--- config.mk ---
export PLATFORM = asap7
export DESIGN_NAME = rf_wb_queue
export DESIGN_NICKNAME = d
export VERILOG_FILES = /design/src/rtl/rf_wb_queue.sv
export SDC_FILE = /design/constraint.sdc
export NUM_CORES = 1
export LEC_CHECK = 0
export BUFFER_PORTS_ARGS = -buffer_cell BUFx2_ASAP7_75t_R
export CAP_MARGIN = 0
export CORE_MARGIN = 0.5
export CORE_UTILIZATION = 25
export CORNER = WC
export DETAILED_ROUTE_END_ITERATION = 12
export SYNTH_ARGS = -nofsm -noshare
export SYNTH_HDL_FRONTEND = slang
export SYNTH_SLANG_ARGS = --single-unit
--- constraint.sdc ---
# times in ps, capacitances in fF
create_clock -name clk -period 1900 [get_ports clk]
set_input_delay 285 -clock clk [delete_from_list [all_inputs] [get_ports clk]]
set_output_delay 285 -clock clk [all_outputs]
set_load 5 [all_outputs]
--- src/rtl/rf_wb_queue.sv ---
// Register-file writeback queue: a circular FIFO of pending {reg, data} writes
// that drains into one register-file write port and forwards pending values to decode.
module rf_wb_queue #(
    parameter int DEPTH = 4
) (
    input  logic                     clk,
    input  logic                     rst_n,
    input  logic                     in_valid,
    output logic                     in_ready,
    input  logic [4:0]               in_reg,
    input  logic [31:0]              in_data,
    input  logic                     drain_en,
    output logic                     rf_regwrite,
    output logic [4:0]               rf_write_reg,
    output logic [31:0]              rf_write_data,
    input  logic [4:0]               rs,
    input  logic [4:0]               rt,
    output logic                     fwd_rs_hit,
    output logic                     fwd_rt_hit,
    output logic [31:0]              fwd_rs_data,
    output logic [31:0]              fwd_rt_data,
    output logic [$clog2(DEPTH):0]   count
);

    localparam int PW = $clog2(DEPTH);
    localparam int CW = PW + 1;
    localparam logic [CW-1:0] FULL = CW'(DEPTH);

    logic [PW-1:0] r_head;
    logic [PW-1:0] r_tail;
    logic [CW-1:0] r_count;
    logic [4:0]    r_reg  [DEPTH];
    logic [31:0]   r_data [DEPTH];

    logic w_push;
    logic w_pop;

    // Writes to register 0 are consumed by the handshake but never stored.
    assign in_ready    = (r_count < FULL);
    assign w_push      = in_valid && in_ready && (in_reg != 5'd0);
    assign w_pop       = drain_en && (r_count != '0);
    assign rf_regwrite = w_pop;
    assign count       = r_count;

    assign rf_write_reg  = w_pop ? r_reg[r_head]  : 5'd0;
    assign rf_write_data = w_pop ? r_data[r_head] : 32'd0;

    // NOTE: sequential state uses non-blocking assignments so every flop samples
    // pre-edge values; blocking here would create order-dependent races.
    always_ff @(posedge clk or negedge rst_n) begin
        if (!rst_n) begin
            r_head  <= '0;
            r_tail  <= '0;
            r_count <= '0;
        end else begin
            if (w_push) r_tail <= r_tail + 1'b1;
            if (w_pop)  r_head <= r_head + 1'b1;
            case ({w_push, w_pop})
                2'b10:   r_count <= r_count + 1'b1;
                2'b01:   r_count <= r_count - 1'b1;
                default: r_count <= r_count;
            endcase
        end
    end

    // NOTE: the entry array has no reset; validity comes solely from head/count,
    // so stale contents are never observable and the storage can map to plain RAM.
    always_ff @(posedge clk) begin
        if (w_push) begin
            r_reg[r_tail]  <= in_reg;
            r_data[r_tail] <= in_data;
        end
    end

    // Scan oldest to newest so the last match, the newest entry, wins.
    // NOTE: every output of this block is defaulted first so no path infers a latch.
    always_comb begin
        fwd_rs_hit  = 1'b0;
        fwd_rt_hit  = 1'b0;
        fwd_rs_data = 32'd0;
        fwd_rt_data = 32'd0;
        for (int i = 0; i < DEPTH; i++) begin
            if (CW'(i) < r_count) begin
                if (rs != 5'd0 && r_reg[r_head + PW'(i)] == rs) begin
                    fwd_rs_hit  = 1'b1;
                    fwd_rs_data = r_data[r_head + PW'(i)];
                end
                if (rt != 5'd0 && r_reg[r_head + PW'(i)] == rt) begin
                    fwd_rt_hit  = 1'b1;
                    fwd_rt_data = r_data[r_head + PW'(i)];
                end
            end
        end
    end

endmodule
==> flow_summary.yaml, run 1 <==
status:
  status: "completed"
setup_path:
  regToRegEndpoint: "r_data[1][7]"
  cp.required_ps: 1615
  start_kind: "flip-flop"
  path_max_fanout: 54
  reg2reg_depth: 6
  r2r_start: "count[2]"
  endpoint_kind: "output pin"
  r2r_slack_ps: 1299
  cp.arrival_ps: 1111
  critical_path_class: "reg -> out"
sta:
  skew_ps: 8.80
  hold_violations: 0
  period_share_pct: 73.5
  fin_crit_ps: 1396
  drv_slew: 0
  max_clock_freq_mhz: 716
  setup_viol_count_final: 0
  fin_tns_setup_ps: 0
  maxSlewHeadroom_pct: 18.0
  rsz0062_at_grt: "no"
  worst_pin_slew_ps: 262
cts:
  ctsResizeCount: 0
  cts_setup_buffers: 0
  cts.clk_slew.worst_paths_ps: 21
  htree_num_levels: 4
  root_buffer: "BUFx8"
  cts_buffers: 17
  cts.sinks: 155
  postCtsHoldBufs: 0
  clk_latency_ps: 117
  clk_path_buf_depth: 2
  cts_tree: "built"
drt:
  drtIter0Drc: 402
  drt_pass1_iterations: 4
  viasPerCell: 7.91
  wl_m4_um: 585
  wl_um: 5540
  routedWlPerCell_um: 2.76
  wl_m3_um: 2560
  drc: 0
  dr_total_vias: 15900
  antenna_left: 0
  wl_m2_um: 2180
placed_design:
  place_hpwl_um: 3850
  io_buffer_count: 158
  gp_congestion: 0.577
grt:
  grt_pass1_vias: 14300
  grt_usage_pct: 7.89
  overflow: 0
  grt_max_degree: 98
  grt_pass1_wl_um: 8060
floorplan:
  die_h_um: 29.0
  rows: 103
  die_x_um: 29.0
  initial_utilization_pct: 25.2
  num_io_pins: 159
  die_area_um2: 838
  core_region_area_um2: 775
pwr:
  finalPower_uw: 885
  powerDensity_mw_per_mm2: 4180
  ir_drop_v: 0.00123
  leakage_nw: 2600
hold_path:
  min-delay-start: "count[0]"
  min_path_cells: 1
  hold_path_class: "reg -> reg"
  whs_endpoint: "count[2]"
synth:
  synthTopCellsByArea: "DFFHQNx1 (22%), AO21x1 (14%), OA211x2 (8.5%), NOR2x1 (6.9%), OA21x2 (5.6%)"
  syn-instance-count: 1690
  yosys.area.top_type: "DFFHQNx1"
  yosysSeqAreaShare_pct: 23.4
  synth_seq_cells: 155
  synth_top_area_share_pct: 22.1
  yosysWarnings: 1
  synth_cell_type_count: 40
  syn_area_um2: 195
  synth.avg_cell_area_um2: 0.116
cells_and_area:
  area_delta_synth_final_pct: 8.25
  final_common_cell: "AO21x1"
  drive_above_1_share_pct: 40.5
  ff_latch_area_um2: 45.8
  final_cell_mix: "AO21x1 (321), BUFx2 (173), NOR2x1 (153)"
  antenna_cells: 0
  largest_register_ffs: 128
  final_net_count: 1784
  fill_cells: 3421
  multi_input_area_um2: 132
flow_run:
  drv_cap: 0
-- per-stage QoR --
step                hold slack [ps]  cell area, µm²  cells  util, %  setup WS, ps
floorplan                      92.8             196   1696        -           863
global placement               96.9             204   1972     26.3           654
detailed placement             99.2             204   1972     26.3           649
CTS                            99.0             211   2004     27.3           516
global route                    104             211   2004     27.3           466
finish                         98.2             211   2004     27.3           504
-- cell type report --
| cell class | instances | area share, % |
|---|---|---|
| clock buffers | 20 | 2.77 |
| clock inverters | 12 | 0.896 |
| inverters | 88 | 1.88 |
| multi-input cells | 1277 | 62.5 |
| flip-flops and latches | 155 | 21.7 |
| well taps | 258 | 3.56 |
| tie cells | 7 | 0.145 |
| repair buffers | 187 | 6.63 |
-- worst max path at each step --
stage	start	endpoint	slack, ps	cells past startpoint
floorplan	rt[3]	fwd_rt_data[22]	863	10
global placement	r_head[1]	fwd_rs_data[19]	654	10
detailed placement	r_head[1]	fwd_rs_data[19]	649	10
CTS	r_head[1]	fwd_rs_data[19]	516	10
global route	r_head[1]	fwd_rs_data[19]	466	10
finish	r_head[1]	fwd_rs_data[19]	504	10
-- report_power, final --
part / internal [mW] / switching, mW / leakage (nW)
Combinational: 0.287 / 0.311 / 1990
Clock: 0.0550 / 0.0369 / 149
Sequential: 0.150 / 0.0420 / 466
-- layer usage --
layer / global-route usage (%) / vias to the layer above
M1: - / 6030
M2: 18.4 / 8660
M3: 15.1 / 982
M4: 2.67 / 177
M5: 2.48 / 2
M6: 0 / 0
M7: 0 / -
-- worst max-delay path, cell delays in order (launching register included) --
cell and delay [ps]:
DFFASRHQNx1 179, INVx4 117, OA211x2 106, AO21x1 50
XNOR2x2 47, AND3x1 40, NAND3x1 105, BUFx2 160
AO32x1 74, OA211x2 46, BUFx2 45
-- synth_stat cells (all sizes together) --
master / instances
AND2: 90
AND3: 79
AND4: 4
AND5: 2
AO21: 321
AO22: 62
AO221: 1
AO31: 30
AO32: 2
AOI21: 42
AOI211: 4
AOI22: 1
AOI221: 1
BUF: 169
DFFASRHQN: 7
DFFHQN: 148
INV: 88
NAND2: 116
NAND3: 4
NOR2: 153
NOR3: 2
OA21: 108
OA211: 142
OA221: 1
OAI21: 2
OR2: 3
OR3: 47
OR4: 3
OR5: 4
TIEHI: 1
XNOR2: 35
XOR2: 18
-- kinds of logic (layout without fill, tap and decap cells) --
group                  count (synthesis)  count (layout)  share of synthesized area, %
AO/OA/AOI/OAI                        717             717                          40.2
XOR/XNOR                              53              53                          4.36
buffers and inverters                257             307                          8.92
flip-flops                           155             155                          23.4
other                                  1               7                        0.0224
AND/OR/NAND/NOR                      507             507                          23.1
Note: power is estimated with default switching activity, not from simulation.
==> run 2, diff against run 1 <==
- clock period: 1900 -> 1430 ps (I/O delays scaled with it)
==> run 2 against run 1 <==
- register-to-register slack got worse by 480 ps
- global-route usage fell by 0.050 points
- cell count fell by 0.15%
- critical endpoint unchanged
- wire length fell by 0.58%
- total power rose by 34%
==> flow_summary.yaml, run 2 (synthesis results as in run 1) <==
cells_and_area:
  largest_register_ffs: 128
  final_common_cell: "AO21x1"
  antenna_cells: 0
  fill_cells: 3420
  area_delta_synth_final_pct: 8.69
  final_cell_mix: "AO21x1 (321), BUFx2 (168), NOR2x1 (153)"
  postLayoutCellArea_um2: 212
  drive_above_1_share_pct: 40.4
  final_net_count: 1781
floorplan:
  die_x_um: 29.0
  die_area_um2: 838
  initial_utilization_pct: 25.2
  core_region_area_um2: 775
  rows: 103
  die_h_um: 29.0
  num_io_pins: 159
grt:
  overflow: 0
  grt_pass1_vias: 14100
  grt_usage_pct: 7.84
  grt_pass1_wl_um: 8010
  grt_max_degree: 105
cts:
  cts.clk_slew.worst_paths_ps: 21
  clk_latency_ps: 120
  clk_path_buf_depth: 2
  cts_tree: "built"
  htree_num_levels: 4
  cts_buffers: 17
  ctsResizeCount: 0
  postCtsHoldBufs: 0
  root_buffer: "BUFx8"
  cts_setup_buffers: 0
  cts.sinks: 155
placed_design:
  gp_congestion: 0.567
  place_ws_ps: 277
  placed_area_um2: 204
  place_hpwl_um: 3840
  io_buffer_count: 158
status:
  status: "completed"
sta:
  hold_violations: 0
  worst_pin_slew_ps: 269
  max_clock_freq_mhz: 759
  setup_viol_count_final: 0
  fin_ws_ps: 112
  fin_tns_setup_ps: 0
  whs_ps: 91.0
  period_share_pct: 92.2
  drv_slew: 0
  maxSlewHeadroom_pct: 15.8
  rsz0062_at_grt: "no"
  fin_crit_ps: 1318
  skew_ps: 12.1
setup_path:
  cpMostUsedCell: "OA211x2"
  reg2reg_depth: 5
  cp.required_ps: 1216
  critical_path_class: "reg -> out"
  endpoint_kind: "output pin"
  slowest_stage: "INVx2"
  slowest_delay_ps: 155
  start_kind: "flip-flop"
  worstSetupPathDepth: 10
  cp_cell_sequence: "BUFx5 > INVx4 > OA211x2 > OR3x1 > AOI221x1 > OA221x2 > INVx2 > NAND2x1 > OA211x2 > BUFx2"
  cp.arrival_ps: 1104
  path_buf_inv: 4
  path_max_fanout: 85
  critPathTopFamily: "buffers and inverters"
pwr:
  leakage_nw: 2620
  seq_power_share_pct: 21.4
  internal_power_uw: 667
  p_comb_share_pct: 67.2
  ir_drop_v: 0.00159
  swShare_pct: 43.5
  clkPwrFrac_pct: 11.4
  p_switching_uw: 516
  powerDensity_mw_per_mm2: 5580
drt:
  drc: 0
  antenna_left: 0
  drt_pass1_iterations: 4
  viasPerCell: 7.93
  wl_um: 5510
  routedWlPerCell_um: 2.75
  drtIter0Drc: 333
  dr_total_vias: 15900
hold_path:
  hold_path_class: "in -> async"
flow_run:
  drv_cap: 0
## run 2: cell count changes in the layout (fill, tap and decap cells not counted), sizes merged
cell	previous run	this run
CKINVDC	3	4
INV	97	93
## run 2: final timing paths
path	start	endpoint	slack, ps
worst max-delay path	r_head[1]	fwd_rs_data[19]	112
worst min-delay path	rst_n	count[1]	91
worst max register to register	count[2]	r_data[0][22]	823
worst min register to register	count[0]	count[2]	100
max in group asynchronous	rst_n	r_tail[1]	1310
min in group clk	count[0]	count[2]	100
## run 2: worst reg2reg max path, stage delays in order, from the launching register on
cell and delay [ps]:
DFFASRHQNx1 145, AND3x1 88, AND3x1 135, BUFx3 112
NOR2x1 72, AO21x1 40
## run 2: final cells by class
| cell class | count | area [µm²] | share of cell area (%) |
|---|---|---|---|
| multi-input combinational | 1277 | 132 | 62.2 |
| sequential | 155 | 45.8 | 21.6 |
| timing repair buffer | 184 | 13.9 | 6.54 |
| tap | 258 | 7.52 | 3.54 |
| clock buffer | 23 | 6.97 | 3.28 |
| inverter | 88 | 3.98 | 1.87 |
| clock inverter | 9 | 1.79 | 0.844 |
| tie | 7 | 0.306 | 0.144 |
## run 2: per-layer routing
metal | wire, µm | up-vias | track usage, %
M7 | 0 | - | 0
M6 | 0 | 0 | 0
M5 | 188 | 0 | 2.19
M4 | 535 | 133 | 2.67
M3 | 2530 | 997 | 15.0
M2 | 2250 | 8708 | 18.4
M1 | - | 6025 | -
## run 2: per-stage QoR
stage	util, %	power, mW	cells
3_5_place_dp	26.3	1.05	1969
5_1_grt	27.4	1.23	2001
4_1_cts	27.4	1.19	2001
6_report	27.4	1.19	2001
3_3_place_gp	26.3	1.04	1969
2_1_floorplan	-	0.951	1696
## run 2: power by group through the flow
stage / Sequential, mW / Combinational, mW / Clock, mW
after floorplan: 0.251 / 0.700 / 0
after global placement: 0.257 / 0.783 / 0
after detailed placement: 0.257 / 0.792 / 0
after CTS: 0.254 / 0.794 / 0.137
after global routing: 0.258 / 0.832 / 0.141
final: 0.254 / 0.796 / 0.135
==> run 3, diff against run 2 <==
- CTS_BUF_LIST: unset -> BUFx4_ASAP7_75t_R
==> run 3 against run 2 <==
- via count hardly changed
- clock-buffer cell count shrank 6
- critical path depth unchanged
- largest cell class unchanged
==> flow_summary.yaml, run 3 (synthesis results as in run 1) <==
cells_and_area:
  antenna_cells: 0
  stdcell_count: 2001
  final_cell_mix: "AO21x1 (321), BUFx2 (168), NOR2x1 (153)"
  area_delta_synth_final_pct: 6.24
  final_common_cell: "AO21x1"
  final_net_count: 1781
  largest_register_ffs: 128
  drive_above_1_share_pct: 40.4
setup_path:
  r2r_slack_ps: 826
  endpoint_kind: "output pin"
  cp.required_ps: 1216
  cp.arrival_ps: 1122
  path_max_fanout: 85
  critical_path_class: "reg -> out"
  start_kind: "flip-flop"
cts:
  cts_tree: "built"
  cts.clk_slew.worst_paths_ps: 42
  ctsResizeCount: 0
  cts_buffers: 17
  cts.sinks: 155
  root_buffer: "BUFx4"
  cts_setup_buffers: 0
  postCtsHoldBufs: 0
  clk_path_buf_depth: 2
  clk_latency_ps: 126
  htree_num_levels: 4
grt:
  overflow: 0
  grt_pass1_wl_um: 8010
  grt_max_degree: 105
  grt_pass1_vias: 14100
  grt_usage_pct: 7.83
status:
  status: "completed"
drt:
  drt_pass1_iterations: 4
  viasPerCell: 7.93
  antenna_left: 0
  drc: 0
  wl_um: 5490
  routedWlPerCell_um: 2.75
  dr_total_vias: 15900
  drtIter0Drc: 345
sta:
  drv_slew: 0
  period_share_pct: 93.4
  max_clock_freq_mhz: 748
  maxSlewHeadroom_pct: 16.8
  hold_violations: 0
  skew_ps: 8.75
  fin_tns_setup_ps: 0
  worst_pin_slew_ps: 266
  setup_viol_count_final: 0
  fin_crit_ps: 1336
  rsz0062_at_grt: "no"
floorplan:
  rows: 103
  die_area_um2: 838
  die_x_um: 29.0
  initial_utilization_pct: 25.2
  num_io_pins: 159
  die_h_um: 29.0
  core_region_area_um2: 775
placed_design:
  io_buffer_count: 158
  place_inst: 1969
  place_hpwl_um: 3840
  gp_congestion: 0.567
flow_run:
  drv_cap: 0
pwr:
  ir_drop_v: 0.00158
  powerDensity_mw_per_mm2: 5360
  leakage_nw: 2500
hold_path:
  hold_path_class: "in -> async"
==> run 3: report_power, final <==
group	switching [mW]	internal, mW	total, mW	leakage (nW)
clock	0.0419	0.0216	0.0636	51.8
combinational	0.412	0.382	0.796	1990
sequential	0.0540	0.198	0.252	466
total	0.508	0.601	1.11	2500
==> run 3: worst max-delay path, cell delays in order (launching register included) <==
cell         delay [ps]
DFFASRHQNx1          95
BUFx5                86
INVx4                96
OA211x2             115
OR3x1                50
AOI221x1             27
OA221x2             127
INVx2               156
NAND2x1              80
OA211x2              58
BUFx2                42
==> run 3: worst paths after layout <==
kind,cells past startpoint,start,endpoint
setup / recovery,10,r_head[1],fwd_rs_data[19]
setup reg to reg,5,count[2],r_reg[2][2]
min in group clk,1,count[0],count[2]
hold / removal,1,rst_n,count[1]
hold reg to reg,1,count[0],count[2]
max in group asynchronous,1,rst_n,r_tail[1]
==> run 3: routing by layer <==
layer	routed length [µm]	GRT usage (%)	vias to the layer above
M1	-	-	6025
M2	2230	18.3	8722
M3	2540	15.1	986
M4	541	2.76	142
M5	183	2.06	0
M6	0	0	0
M7	0	0	-
==> run 3: per-stage QoR <==
step                worst slack, ps  utilization, %  area [µm²]  hold slack (ps)  power [mW]
finish                         94.0            26.8         208             78.0        1.11
detailed placement              277            26.3         204              101        1.05
global placement                279            26.3         204             97.9        1.04
floorplan                       534               -         196             92.8       0.951
CTS                             125            26.8         208             69.1        1.11
global route                   55.3            26.8         208             62.5        1.16
==> run 3: cell type report <==
type | instances | area [µm²]
fillers | 3444 | 567
multi-input cells | 1277 | 132
flip-flops and latches | 155 | 45.8
repair buffers | 184 | 13.9
well taps | 258 | 7.52
inverters | 88 | 3.98
clock inverters | 15 | 2.23
clock buffers | 17 | 1.74
tie cells | 7 | 0.306
